===== src/rtl/ins_mem_loader.sv =====
// Boot loader and address-port arbiter for an asynchronous-read instruction
// memory. It assembles a little-endian byte stream into instruction words,
// writes them to consecutive word addresses, and then hands the address port
// to the CPU PC and releases the CPU from reset.
module ins_mem_loader #(
  parameter int INSTRUCTION_WIDTH = 32,
  parameter int MEMORY_DEPTH      = 256,
  parameter int PC_WIDTH          = 32,
  parameter int BYTE_WIDTH        = 8,
  parameter int ADDRESS_WIDTH     = $clog2(MEMORY_DEPTH)
) (
  input  logic                         clk,
  input  logic                         rstN,
  input  logic                         start,
  input  logic [ADDRESS_WIDTH:0]       word_count,
  input  logic [BYTE_WIDTH-1:0]        rx_data,
  input  logic                         rx_valid,
  output logic                         rx_ready,
  input  logic [PC_WIDTH-1:0]          pc,
  output logic [PC_WIDTH-1:0]          mem_address,
  output logic                         mem_wr_en,
  output logic [INSTRUCTION_WIDTH-1:0] mem_wr_data,
  output logic                         cpu_rstN,
  output logic                         busy,
  output logic                         done
);

  localparam int BYTES_PER_WORD = INSTRUCTION_WIDTH / BYTE_WIDTH;
  localparam int BYTE_IDX_W     = (BYTES_PER_WORD > 1) ? $clog2(BYTES_PER_WORD) : 1;

  localparam logic [BYTE_IDX_W-1:0]  LAST_SLOT = BYTE_IDX_W'(BYTES_PER_WORD - 1);
  localparam logic [ADDRESS_WIDTH:0] DEPTH_CNT = (ADDRESS_WIDTH + 1)'(MEMORY_DEPTH);

  localparam logic [1:0] IDLE = 2'd0;
  localparam logic [1:0] LOAD = 2'd1;
  localparam logic [1:0] RUN  = 2'd2;

  logic [1:0]                   state;
  logic [ADDRESS_WIDTH:0]       count;
  logic [ADDRESS_WIDTH-1:0]     word_idx;
  logic [BYTE_IDX_W-1:0]        byte_idx;
  logic [INSTRUCTION_WIDTH-1:0] asm_word;
  logic [INSTRUCTION_WIDTH-1:0] next_word;
  logic                         last_word;
  logic                         accept;

  assign accept    = rx_valid && rx_ready;
  assign last_word = ({1'b0, word_idx} == (count - (ADDRESS_WIDTH + 1)'(1)));

  // The CPU owns the address port only while running; otherwise the loader
  // presents the current word index (which is also the write address).
  assign mem_address = (state == RUN) ? pc : PC_WIDTH'(word_idx);

  // Merge the incoming byte into its slot of the word being assembled.
  always_comb begin
    // NOTE: default assignment first so every path drives next_word and no latch is inferred.
    next_word = asm_word;
    for (int i = 0; i < BYTES_PER_WORD; i++) begin
      if (byte_idx == BYTE_IDX_W'(i)) begin
        next_word[i*BYTE_WIDTH +: BYTE_WIDTH] = rx_data;
      end
    end
  end

  // Mode sequencing, byte assembly, write strobe and registered status outputs.
  always_ff @(posedge clk) begin
    if (!rstN) begin
      // NOTE: sequential state uses non-blocking assignments so every flop samples pre-edge values.
      state       <= IDLE;
      count       <= '0;
      word_idx    <= '0;
      byte_idx    <= '0;
      asm_word    <= '0;
      mem_wr_en   <= 1'b0;
      mem_wr_data <= '0;
      rx_ready    <= 1'b0;
      cpu_rstN    <= 1'b0;
      busy        <= 1'b0;
      done        <= 1'b0;
    end else begin
      mem_wr_en <= 1'b0;
      case (state)
        LOAD: begin
          if (mem_wr_en && last_word) begin
            // Final word is being written; any byte offered now is dropped.
            state    <= RUN;
            rx_ready <= 1'b0;
            busy     <= 1'b0;
            done     <= 1'b1;
            cpu_rstN <= 1'b1;
          end else begin
            if (mem_wr_en) begin
              word_idx <= word_idx + ADDRESS_WIDTH'(1);
            end
            if (accept) begin
              asm_word <= next_word;
              if (byte_idx == LAST_SLOT) begin
                // The completed word moves to the write register, freeing
                // the assembly register for the next word's bytes.
                byte_idx    <= '0;
                mem_wr_data <= next_word;
                mem_wr_en   <= 1'b1;
              end else begin
                byte_idx <= byte_idx + BYTE_IDX_W'(1);
              end
            end
          end
        end
        default: begin
          // IDLE and RUN both honour start; a zero count just runs the CPU.
          if (start) begin
            if (word_count != '0) begin
              state    <= LOAD;
              count    <= (word_count > DEPTH_CNT) ? DEPTH_CNT : word_count;
              word_idx <= '0;
              byte_idx <= '0;
              asm_word <= '0;
              rx_ready <= 1'b1;
              busy     <= 1'b1;
              done     <= 1'b0;
              cpu_rstN <= 1'b0;
            end else begin
              state    <= RUN;
              done     <= 1'b1;
              cpu_rstN <= 1'b1;
            end
          end
        end
      endcase
    end
  end

endmodule


===== config.mk =====
export PLATFORM = ihp-sg13g2
export DESIGN_NAME = ins_mem_loader
export DESIGN_NICKNAME = d
export VERILOG_FILES = /design/src/rtl/ins_mem_loader.sv
export SDC_FILE = /design/constraint.sdc
export NUM_CORES = 1
export LEC_CHECK = 0
export ABC_AREA = 1
export BUFFER_PORTS_ARGS = -buffer_cell sg13g2_buf_1
export CAP_MARGIN = 20
export CORE_MARGIN = 18
export CORE_UTILIZATION = 41
export DETAILED_ROUTE_END_ITERATION = 10
export HOLD_SLACK_MARGIN = 0.08
export PLACE_DENSITY = 0.67
export SYNTH_ARGS = -nofsm -noshare
export SYNTH_HDL_FRONTEND = slang
export SYNTH_SLANG_ARGS = --single-unit

===== constraint.sdc =====
create_clock -name clk -period 3.18 [get_ports clk]
set_input_delay 0.318 -clock clk [delete_from_list [all_inputs] [get_ports clk]]
set_output_delay 0.318 -clock clk [all_outputs]
set_load 0.05 [all_outputs]

==> results.tsv, run 1 <==
stage	metric	value	unit
outcome	outcome	complete, but fails checks	
outcome	violations	max-fanout violations	
clock_network	clk_latency	0.30	ns
power_and_ir_drop	power.clock.fraction	36.6	%
final_layout	nets	1018	
power_and_ir_drop	p_comb_share	12.3	%
clock_network	cts_hold_buf	0	
floorplanning	boundaryPins	122	
final_layout	drive_above_1_share	9.16	%
synth	synthCells	721	
global_route	grt_pass1_vias	5012	
setup_path	critPathLaunchType	flop	
route	antenna_left	0	
timing	fin_crit	1.93	ns
setup_path	cp_common_cell	nand2_1	
power_and_ir_drop	power_density	256	mW/mm²
power_and_ir_drop	ir_drop	0.00817	V
setup_path	crit_arrival	2.11	ns
synth	yosysTopAreaCell	dfrbpq_1	
timing	setup_viol_count_final	0	
setup_path	required	3.37	ns
route	dr.pass1.iters	4	
route	wirelength	20.4	mm
clock_network	h-tree-depth	4	
clock_network	clockRootBuffer	buf_8	
placement	port_buffers	121	
placement	place_hpwl	16.5	mm
power_and_ir_drop	power	3.06	mW
power_and_ir_drop	p_switching	620	µW
timing	hold_viol_final	0	
floorplanning	die_w	190	µm
route	drc	0	
timing	rsz0062_at_grt	no	
synth	yosys.cell_types.count	23	
setup_path	critPathSlowestCell	buf_1	
power_and_ir_drop	total_leakage_power	743	nW
route	post_drt_wl_per_cell	20.9	µm
timing	finClkSkew	0.00638	ns
placement	gp_congestion	0.588	
global_route	grt.total_usage	7.78	%
worst_hold_path	holdCritPathClass	in -> reg	
final_layout	antenna_cells	0	
floorplanning	initial_core_util	41.8	%
final_layout	finalNonFillerCells	972	
timing	tns	0	ns
synth	ys_seq_elements	87	
synth	yosysSeqAreaShare	44.0	%
timing	max_freq	519	MHz
run	maxCapViolCount	0	
route	drtIter0Drc	156	
floorplanning	die_height	190	µm
floorplanning	coreArea	0.0232	mm²
synth	yosysWarningCount	1	
route	vias_per_cell	5.07	
clock_network	clk_pin_slew	0.03	ns
global_route	grt_max_degree	17	
timing	layout_setup_ws	1.25	ns
clock_network	cts_setup_buffers	0	
route	vias	4929	
floorplanning	die_area	0.0360	mm²
setup_path	path_class	reg -> reg	
setup_path	end_kind	flop	
timing	drv_slew	0	
global_route	grt_pass1_wl	32.3	mm
placement	place_ws	1.25	ns
clock_network	cts_buffers	17	
clock_network	clockBufferDepth	2	
synth	yosys-top-cells-count	nand2_1, dfrbpq_1, nand3_1	
synth	ys_dominant_reg_cell	dfrbpq_1	
setup_path	cpPeakStageDelay	0.28	ns
timing	drv_fanout	1	
floorplanning	taps	0	
floorplanning	row_count	40	
synth	netlist.area_leader.share	44.0	%
global_route	grt_overflow_total	0	
placement	dpl.cell_count	946	
clock_network	cts_tree	done	
power_and_ir_drop	p_seq_share	51.1	%
setup_path	path_max_fanout	8	
power_and_ir_drop	p_int	2.44	mW
timing	maxSlewHeadroom	85.0	%
clock_network	cts_resized	0	
synth	synth_most_common_cell	nand2_1	
synth	synth_area_leaders	dfrbpq_1, nand2_1, nand3_1	
global_route	antenna_found_initial	0	
timing	post-route-period-util	60.6	%
clock_network	clock_sinks	87	
synth	synth_area	0.00968	mm²
power_and_ir_drop	swShare	20.2	%
synth	syn_avg_cell_area	13.4	µm²
setup_path	crit_chain	nor2_2 -> nand4_1 -> nand2_1 -> xnor2_1 -> nand2_1 -> nor2_2 -> nand3_1 -> nand2_2 -> buf_1 -> buf_1 -> nand2_2 -> nand2_1 -> nor2b_2	
timing	worst_slew_pin_slew	0.376	ns
final_layout	area_growth	23.5	%
## power by group through the flow
stage          Sequential (mW)  Clock, mW  Combinational (mW)
2_1_floorplan             1.58          0               0.293
5_1_grt                   1.57       1.19               0.421
3_5_place_dp              1.58          0               0.376
6_report                  1.57       1.12               0.377
3_3_place_gp              1.58          0               0.374
4_1_cts                   1.57       1.14               0.378
## stage by stage
stage	utilization [%]	hold slack [ns]	cell area (µm²)
after floorplan	-	0.274	10300
after CTS	51.6	0.187	11900
after detailed placement	48.2	0.294	11100
after global placement	48.2	0.289	11100
after global routing	51.6	0.189	11900
final	51.6	0.203	11900
## state kept, by name, indices dropped and copies added (netlist names)
register     count
state            1
busy             1
asm_word        32
count            9
mem_wr_en        1
done             1
byte_idx         2
mem_wr_data     32
word_idx         8
## final cells by class
class | count | area [µm²]
Tie cell | 87 | 631
Multi-Input combinational cell | 517 | 4530
Clock inverter | 9 | 49.0
Clock buffer | 17 | 749
Fill cell | 1428 | 11200
Timing Repair Buffer | 187 | 1360
Sequential cell | 87 | 4260
Inverter | 68 | 370
## critical path: cells and delay by family, from the launching register on
| family | cells | cell delay [ns] |
|---|---|---|
| simple gates | 10 | 0.98 |
| buf+inv | 2 | 0.50 |
| flops | 1 | 0.21 |
| xor+xnor | 1 | 0.10 |
## cell families (layout without fill, tap and decap cells)
family,count (synthesis),count (layout),share of synthesized area [%]
buffers and inverters,116,281,9.09
AOI/OAI and AO/OA,91,91,8.57
and+or+nand+nor,420,420,37.3
xor gates and xnor gates,6,6,0.900
DFF,87,87,44.0
other,1,87,0.0750
## metal layers
layer | global-route usage [%] | vias to the layer above | wire [µm]
Metal5 | 0 | - | 0
Metal1 | - | 2751 | -
Metal3 | 13.7 | 55 | 9930
Metal2 | 17.9 | 2123 | 10200
Metal4 | 0.0498 | 0 | 228
## cells in the final DEF (no fill, tap or decap)
| master | instances |
|---|---|
| nor2b_2 | 11 |
| buf_16 | 16 |
| nor2b_1 | 47 |
| nor2_2 | 10 |
| nor4_1 | 2 |
| nand4_1 | 1 |
| xnor2_1 | 6 |
| nor2_1 | 52 |
| a21o_1 | 1 |
| nand3_1 | 86 |
| nand3b_1 | 2 |
| tiehi | 87 |
| nand2_2 | 51 |
| nand2_1 | 147 |
| a21oi_1 | 48 |
| nand2b_1 | 9 |
| nor3_1 | 2 |
| dfrbpq_1 | 87 |
| o21ai_1 | 42 |
| buf_1 | 187 |
| buf_8 | 1 |
| inv_1 | 77 |
## worst paths after layout
kind                         from              end  slack [ns]  cells past startpoint
hold / removal      word_count[3]         count[3]        0.20                      3
setup reg to reg         count[0]      asm_word[8]        1.25                     13
hold reg to reg   mem_wr_data[20]  mem_wr_data[20]        0.30                      2
setup / recovery         count[0]      asm_word[8]        1.25                     13
(Power assumes the default switching activity.)
==> run 2, diff against run 1 <==
--- a/config.mk
+++ b/config.mk
@@ -5,14 +5,14 @@
 export SDC_FILE = /design/constraint.sdc
 export NUM_CORES = 1
 export LEC_CHECK = 0
-export ABC_AREA = 1
+export ABC_AREA = 0
 export BUFFER_PORTS_ARGS = -buffer_cell sg13g2_buf_1
 export CAP_MARGIN = 20
 export CORE_MARGIN = 18
 export CORE_UTILIZATION = 41
 export DETAILED_ROUTE_END_ITERATION = 10
 export HOLD_SLACK_MARGIN = 0.08
-export PLACE_DENSITY = 0.67
+export PLACE_DENSITY = 0.71
 export SYNTH_ARGS = -nofsm -noshare
 export SYNTH_HDL_FRONTEND = slang
 export SYNTH_SLANG_ARGS = --single-unit
==> constraint.sdc (replaced) <==
create_clock -name clk -period 1.7 [get_ports clk]
set_input_delay 0.17 -clock clk [delete_from_list [all_inputs] [get_ports clk]]
set_output_delay 0.17 -clock clk [all_outputs]
set_load 0.05 [all_outputs]
==> run 2 against run 1 <==
Net effect:
- synthesized cell count down 32%
- fmax is 16% higher
- the flow still finishes with violations (max-fanout violations)
- first-iteration DRC count rose by 47%
- critical path depth decreased by 4
- register-to-register slack got worse by 1.2 ns
- die area decreased by 13%
- sequential power increased by 63%
- via count shrank 21%
- critical path type unchanged
- highest routed layer unchanged
- critical endpoint is now asm_word[19]
- cell area fell by 12%
- largest cell class is now flip-flops and latches
==> results.tsv, run 2 <==
stage	metric	value	unit	change
final_layout	mostFrequentLayoutCells	buf_1, and2_1, tiehi		was buf_1, nand2_1, dfrbpq_1, tiehi, nand3_1
route	metal2_length	9.74	mm	was 10.2 mm
synth	synth-simple-area-share	25.5	%	was 37.3%
final_layout	largest_reg_flops	32		
clock_network	clk_latency	0.30	ns	about the same
clock_network	clock_sinks	79		was 87
route	post_drt_wl_per_cell	23.6	µm	was 20.9 µm
synth	synth_comb_area_leader	simple AND/OR/NAND/NOR gates		unchanged
route	drc	0		unchanged
power_and_ir_drop	power	4.92	mW	was 3.06 mW
outcome	outcome	complete, but fails checks		unchanged
synth	yosys-top-cells-count	and2_1, dfrbpq_1, mux2_1		was nand2_1, dfrbpq_1, nand3_1
global_route	grt_pass1_vias	3903		was 5,012
floorplanning	die_w	177	µm	was 190 µm
synth	synth_area	0.00814	mm²	was 0.00968 mm²
timing	finClkSkew	0.00844	ns	was 0.00638 ns
worst_hold_path	holdCritPathClass	in -> reg		unchanged
synth	synth_area_leaders	dfrbpq_1, mux2_1, and2_1		was dfrbpq_1, nand2_1, nand3_1
floorplanning	die_area	0.0313	mm²	was 0.0360 mm²
power_and_ir_drop	ir_drop	0.00803	V	was 0.00817 V
power_and_ir_drop	p_int	4.07	mW	was 2.44 mW
route	dr_wl_metal3	6.77	mm	was 9.93 mm
synth	synthCells	489		was 721
floorplanning	die_height	177	µm	was 190 µm
power_and_ir_drop	p_seq_share	52.0	%	was 51.1%
timing	post-route-period-util	97.3	%	was 60.6%
final_layout	multi_input_area	0.00373	mm²	was 0.00453 mm²
timing	drv_fanout	1		unchanged
synth	syn_avg_cell_area	16.6	µm²	was 13.4 µm²
synth	ys_dominant_reg_cell	dfrbpq_1		unchanged
setup_path	required	1.87	ns	was 3.37 ns
final_layout	layout.area.seq	0.00387	mm²	was 0.00426 mm²
route	drtIter0Drc	229		was 156
clock_network	h-tree-depth	4		unchanged
timing	layout_setup_ws	0.0453	ns	was 1.25 ns
global_route	grt_overflow_total	0		unchanged
clock_network	clk_pin_slew	0.03	ns	about the same
clock_network	cts_tree	done		unchanged
floorplanning	coreArea	0.0197	mm²	was 0.0232 mm²
route	antenna_left	0		unchanged
final_layout	fill_cells	1109		was 1,428
setup_path	path_class	reg -> reg		unchanged
outcome	violations	max-fanout violations		unchanged
route	wirelength	17.1	mm	was 20.4 mm
synth	synthMuxAreaShare	12.7	%	was 0%
power_and_ir_drop	power.clock.fraction	40.9	%	was 36.6%
route	wl_metal4	612	µm	was 228 µm
synth	yosys.cell_types.count	31		was 23
timing	max_freq	604	MHz	was 519 MHz
timing	worst_slew_pin_slew	0.266	ns	was 0.376 ns
setup_path	crit_arrival	1.83	ns	was 2.11 ns
placement	place_ws	-0.0439	ns	was 1.25 ns
floorplanning	taps	0		unchanged
setup_path	end_kind	flop		unchanged
run	maxCapViolCount	0		unchanged
final_layout	drive_above_1_share	6.07	%	was 9.16%
power_and_ir_drop	power_density	467	mW/mm²	was 256 mW/mm²
global_route	grt_max_degree	17		unchanged
power_and_ir_drop	total_leakage_power	631	nW	was 743 nW
final_layout	area_growth	29.3	%	was 23.5%
synth	yosysSeqAreaShare	47.6	%	was 44.0%
timing	fin_crit	1.65	ns	was 1.93 ns
route	vias	3893		was 4,929
synth	ys_seq_elements	79		was 87
synth	yosysTopAreaCell	dfrbpq_1		unchanged
route	dr.pass1.iters	4		unchanged
placement	gp_congestion	0.484		was 0.588
power_and_ir_drop	swShare	17.2	%	was 20.2%
placement	place_hpwl	13.9	mm	was 16.5 mm
final_layout	antenna_cells	0		unchanged
global_route	grt.total_usage	7.51	%	was 7.78%
floorplanning	boundaryPins	122		unchanged
setup_path	critPathLaunchType	flop		unchanged
synth	synth_xor_area_share	0.892	%	was 0.900%
clock_network	clockBufferDepth	2		unchanged
final_layout	nets	779		was 1,018
final_layout	layout_commonest_cell	buf_1		unchanged
timing	rsz0062_at_grt	yes		was no
final_layout	regMostFlops	mem_wr_data		
route	vias_per_cell	5.37		was 5.07
global_route	grt_pass1_wl	26.5	mm	was 32.3 mm
setup_path	path_max_fanout	8		unchanged
clock_network	cts_buffers	17		unchanged
timing	tns	0	ns	unchanged
synth	synth_compound_area_share	6.55	%	was 8.57%
timing	maxSlewHeadroom	89.4	%	was 85.0%
global_route	antenna_found_initial	0		unchanged
placement	port_buffers	121		unchanged
synth	yosysWarningCount	1		unchanged
final_layout	top_regs	mem_wr_data (32), asm_word (24), count (9)		was asm_word (32), mem_wr_data (32), count (9)
timing	drv_slew	0		unchanged
clock_network	clockRootBuffer	buf_8		unchanged
floorplanning	row_count	37		was 40
timing	hold_viol_final	0		unchanged
power_and_ir_drop	p_comb_share	7.1	%	was 12.3%
synth	synth_most_common_cell	and2_1		was nand2_1
synth	netlist.area_leader.share	47.6	%	was 44.0%
floorplanning	initial_core_util	41.4	%	was 41.8%
timing	setup_viol_count_final	0		unchanged
power_and_ir_drop	p_switching	845	µW	was 620 µW
## run 2: changes by cell type in the layout (fill, tap and decap cells not counted), sizes merged, moves of 7 or more
cell / before / now
o21ai: 42 / 16
tiehi: 87 / 79
dfrbpq: 87 / 79
nand4: 1 / 8
nand2: 198 / 31
nor2b: 58 / 8
inv: 77 / 17
a21oi: 48 / 31
nand3: 86 / 26
and2: 0 / 112
nor2: 62 / 13
nor3: 2 / 15
mux2: 0 / 57
## run 2: routing by layer
layer	track usage [%]	part of all wire [%]
Metal2	20.5	57
Metal3	10.7	40
Metal4	0.0579	3.6
Metal5	0	0
## run 2: final timing paths
| kind | from | endpoint | slack, ns | cells after the start |
|---|---|---|---|---|
| setup / recovery | count[2] | asm_word[19] | 0.05 | 9 |
| hold / removal | word_count[2] | count[2] | 0.09 | 3 |
| hold reg to reg | count[8] | count[8] | 0.32 | 2 |
| setup reg to reg | count[2] | asm_word[19] | 0.05 | 9 |
## run 2: power groups by stage
| stage | combinational [mW] | clock (mW) | sequential (mW) |
|---|---|---|---|
| floorplan | 0.224 | 0 | 2.58 |
| global route | 0.384 | 2.12 | 2.56 |
| global placement | 0.330 | 0 | 2.58 |
| finish | 0.349 | 2.01 | 2.56 |
| CTS | 0.338 | 2.04 | 2.55 |
| detailed placement | 0.337 | 0 | 2.58 |
## run 2: cell type report
class	instances	area share (%)
clock buffer	17	7.12
sequential	79	36.8
clock inverter	1	0.0517
tie	79	5.45
multi-input combinational	349	35.4
inverter	16	0.827
timing repair buffer	184	14.3
## run 2: through the flow
step	instance area, µm²	utilization, %	hold WS, ns	std cells
final	10500	53.5	0.0880	725
after detailed placement	9630	49.0	0.312	703
after global placement	9630	49.0	0.311	703
after floorplan	8700	-	0.288	567
after CTS	10400	52.9	0.0832	723
after global routing	10500	53.5	0.102	725
## run 2: logic make-up (layout without fill, tap and decap cells)
| group | after synthesis | count (layout) |
|---|---|---|
| buffers and inverters | 60 | 218 |
| multiplexers | 57 | 57 |
| XOR/XNOR | 5 | 5 |
| flip-flops | 79 | 79 |
| AO/OA/AOI/OAI | 55 | 55 |
| AND/OR/NAND/NOR | 232 | 232 |
| other | 1 | 79 |
## run 2: worst max-delay path: stages (launching register included)
cell and delay [ns]:
dfrbpq_2 0.19, nor4_2 0.16, nor2b_2 0.18, mux2_1 0.21
a221oi_1 0.21, a21oi_2 0.13, buf_8 0.11, nand3_1 0.04
buf_4 0.13, mux2_1 0.17
## run 2: timing repair
action / CTS / global route
resized for setup: 0 / 18
endpoints found under the setup margin: 17 / 67
setup buffers: 2 / 2
cloned: 0 / 0
hold buffers: 0 / 0
pin swaps: 2 / 5
==> run 3, diff against run 2 <==
--- a/config.mk
+++ b/config.mk
@@ -5,7 +5,6 @@
 export SDC_FILE = /design/constraint.sdc
 export NUM_CORES = 1
 export LEC_CHECK = 0
-export ABC_AREA = 0
 export BUFFER_PORTS_ARGS = -buffer_cell sg13g2_buf_1
 export CAP_MARGIN = 20
 export CORE_MARGIN = 18
==> constraint.sdc (replaced) <==
create_clock -name clk -period 1.7 [get_ports clk]
set_input_delay 0.085 -clock clk [delete_from_list [all_inputs] [get_ports clk]]
set_output_delay 0.085 -clock clk [all_outputs]
set_load 0.05 [all_outputs]
==> run 3 against run 2 <==
Net effect:
- critical path depth is the same
- sequential power is essentially flat
- cell area grew 1.4%
- wire length grew 0.96%
- register-to-register slack gained 0.02 ns
- core utilization grew 0.77 points
- flip-flop and latch count is the same
- the run still ends with max-fanout violations unresolved
- clock power is essentially flat
- non-clock buffer count grew 15
- die area is the same
- worst setup slack gained 0.024 ns
- critical endpoint is now asm_word[4]
==> results.tsv, run 3 (synthesized netlist as in run 2, its figures left out) <==
stage	metric	value	unit	change
outcome	outcome	complete, but fails checks		unchanged
outcome	violations	max-fanout violations		unchanged
setup_path	path_class	reg -> reg		unchanged
worst_hold_path	holdCritPathClass	in -> reg		unchanged
final_layout	fin_area	0.0107	mm²	was 0.0105 mm²
placement	place_hpwl	13.8	mm	was 13.9 mm
floorplanning	die_w	177	µm	unchanged
route	vias_per_cell	5.26		was 5.37
power_and_ir_drop	ir_drop	0.00720	V	was 0.00803 V
timing	hold_viol_final	0		unchanged
route	antenna_left	0		unchanged
clock_network	clock_sinks	79		unchanged
setup_path	rrSetupSlack	0.07	ns	was 0.05 ns
route	wirelength	17.3	mm	was 17.1 mm
clock_network	cts_tree	done		unchanged
route	post_drt_wl_per_cell	23.4	µm	was 23.6 µm
final_layout	largest_reg_flops	32		unchanged
global_route	grt_overflow_total	0		unchanged
global_route	antenna_found_initial	0		unchanged
floorplanning	die_height	177	µm	unchanged
timing	worst_slew_pin_slew	0.240	ns	was 0.266 ns
final_layout	layout_commonest_cell	buf_1		unchanged
setup_path	required	1.86	ns	was 1.87 ns
timing	rsz0062_at_grt	yes		unchanged
setup_path	critical_path_buf_inv_count	2		unchanged
floorplanning	coreArea	0.0197	mm²	unchanged
route	drc	0		unchanged
timing	drv_fanout	1		unchanged
power_and_ir_drop	total_leakage_power	627	nW	was 631 nW
route	wl_metal4	459	µm	was 612 µm
floorplanning	initial_core_util	41.4	%	unchanged
setup_path	cpPeakStageDelay	0.23	ns	was 0.21 ns
global_route	grt_pass1_wl	26.5	mm	about the same
placement	dpl.cell_count	700		was 703
final_layout	top_regs	mem_wr_data (32), asm_word (24), count (9)		unchanged
setup_path	crit_chain	nor4_2 -> nor2b_2 -> mux2_1 -> a221oi_1 -> a21oi_2 -> buf_1 -> nand3_1 -> buf_8 -> mux2_1		was nor4_2 -> nor2b_2 -> mux2_1 -> a221oi_1 -> a21oi_2 -> buf_8 -> nand3_1 -> buf_4 -> mux2_1
timing	max_freq	613	MHz	was 604 MHz
setup_path	critPathSlowestCell	a221oi_1		was mux2_1
timing	maxSlewHeadroom	90.4	%	was 89.4%
route	dr.pass1.iters	4		unchanged
floorplanning	row_count	37		unchanged
timing	finClkSkew	0.0191	ns	was 0.00844 ns
clock_network	clk_latency	0.30	ns	about the same
route	drtIter0Drc	201		was 229
clock_network	h-tree-depth	4		unchanged
power_and_ir_drop	power_density	461	mW/mm²	was 467 mW/mm²
setup_path	end_kind	flop		unchanged
placement	port_buffers	121		unchanged
timing	fin_crit	1.63	ns	was 1.65 ns
global_route	grt.total_usage	7.48	%	was 7.51%
route	metal2_length	9.95	mm	was 9.74 mm
global_route	grt_pass1_vias	3945		was 3,903
setup_path	crit_family	compound AO/OA/AOI/OAI gates		was multiplexers
placement	gp_congestion	0.493		was 0.484
final_layout	mostFrequentLayoutCells	buf_1, and2_1, tiehi		unchanged
final_layout	area_growth	31.2	%	was 29.3%
floorplanning	boundaryPins	122		unchanged
clock_network	clk_pin_slew	0.03	ns	about the same
run	maxCapViolCount	0		unchanged
final_layout	drive_above_1_share	5.27	%	was 6.07%
final_layout	nets	794		was 779
setup_path	cp_common_cell	mux2_1		unchanged
route	dr_wl_metal3	6.87	mm	was 6.77 mm
clock_network	clockRootBuffer	buf_8		unchanged
setup_path	crit_arrival	1.79	ns	was 1.83 ns
final_layout	final_util	54.3	%	was 53.5%
global_route	grt_max_degree	17		unchanged
floorplanning	taps	0		unchanged
route	vias	3895		was 3,893
timing	post-route-period-util	95.9	%	was 97.3%
final_layout	finalNonFillerCells	740		was 725
placement	placed_cell_area	0.00960	mm²	was 0.00963 mm²
timing	drv_slew	0		unchanged
power_and_ir_drop	power	4.92	mW	about the same
clock_network	clockBufferDepth	2		unchanged
final_layout	antenna_cells	0		unchanged
clock_network	cts_buffers	17		unchanged
setup_path	critPathLaunchType	flop		unchanged
setup_path	path_max_fanout	8		unchanged
timing	setup_viol_count_final	0		unchanged
route	top_layer	Metal4		unchanged
floorplanning	die_area	0.0313	mm²	unchanged
final_layout	regMostFlops	mem_wr_data		unchanged
[run 3: cell count changes in the layout (fill, tap and decap cells not counted), sizes merged]
cell | previous run | this run
dlygate4sd3 | 0 | 10
buf | 201 | 206
[run 3: where the power goes]
part           total [mW]  internal, mW  switching, mW
logic               0.365         0.133          0.232
registers            2.56          2.54         0.0122
clock network        2.00          1.41          0.593
[run 3: through the flow]
stage / hold WS [ns] / setup WS [ns] / TNS, ns
floorplan: 0.203 / 0.0820 / 0
global placement: 0.292 / 0.0470 / 0
detailed placement: 0.292 / -0.0245 / -0.138
CTS: 0.0908 / 0.0163 / 0
finish: 0.101 / 0.0697 / 0
global route: 0.0868 / -0.0208 / -0.0563
[run 3: layer usage]
layer / vias to the layer above / track usage [%]
Metal3: 90 / 10.6
Metal4: 0 / 0.0145
Metal2: 1684 / 20.5
Metal5: - / 0
Metal1: 2121 / -
[run 3: path summary, 6_finish.rpt]
| check | from | endpoint | cells after the start |
|---|---|---|---|
| setup reg to reg | count[1] | asm_word[4] | 9 |
| hold / removal | rx_data[7] | mem_wr_data[31] | 4 |
| setup / recovery | count[1] | asm_word[4] | 9 |
| hold reg to reg | count[8] | count[8] | 2 |
[run 3: layout make-up]
| cell class | instances | area, µm² |
|---|---|---|
| clock buffers | 17 | 749 |
| flip-flops and latches | 79 | 3880 |
| repair buffers | 199 | 1660 |
| fillers | 1099 | 8990 |
| tie cells | 79 | 573 |
| clock inverters | 1 | 5.44 |
| inverters | 16 | 87.1 |
| multi-input cells | 349 | 3720 |
[run 3: worst reg2reg max path, delay by kind of cell (launching register included)]
family	cells	stage delay [ns]
AO/OA/AOI/OAI	2	0.39
buffers and inverters	2	0.21
flip-flops	1	0.19
multiplexers	2	0.34
AND/OR/NAND/NOR	3	0.37
[run 3: repair_timing]
item,in CTS,in global routing
resized for setup,0,12
gates cloned,0,0
pin swaps,1,7
setup buffers,1,11
hold buffers,10,0
hold endpoints to repair,11,0
setup endpoints to repair,4,57
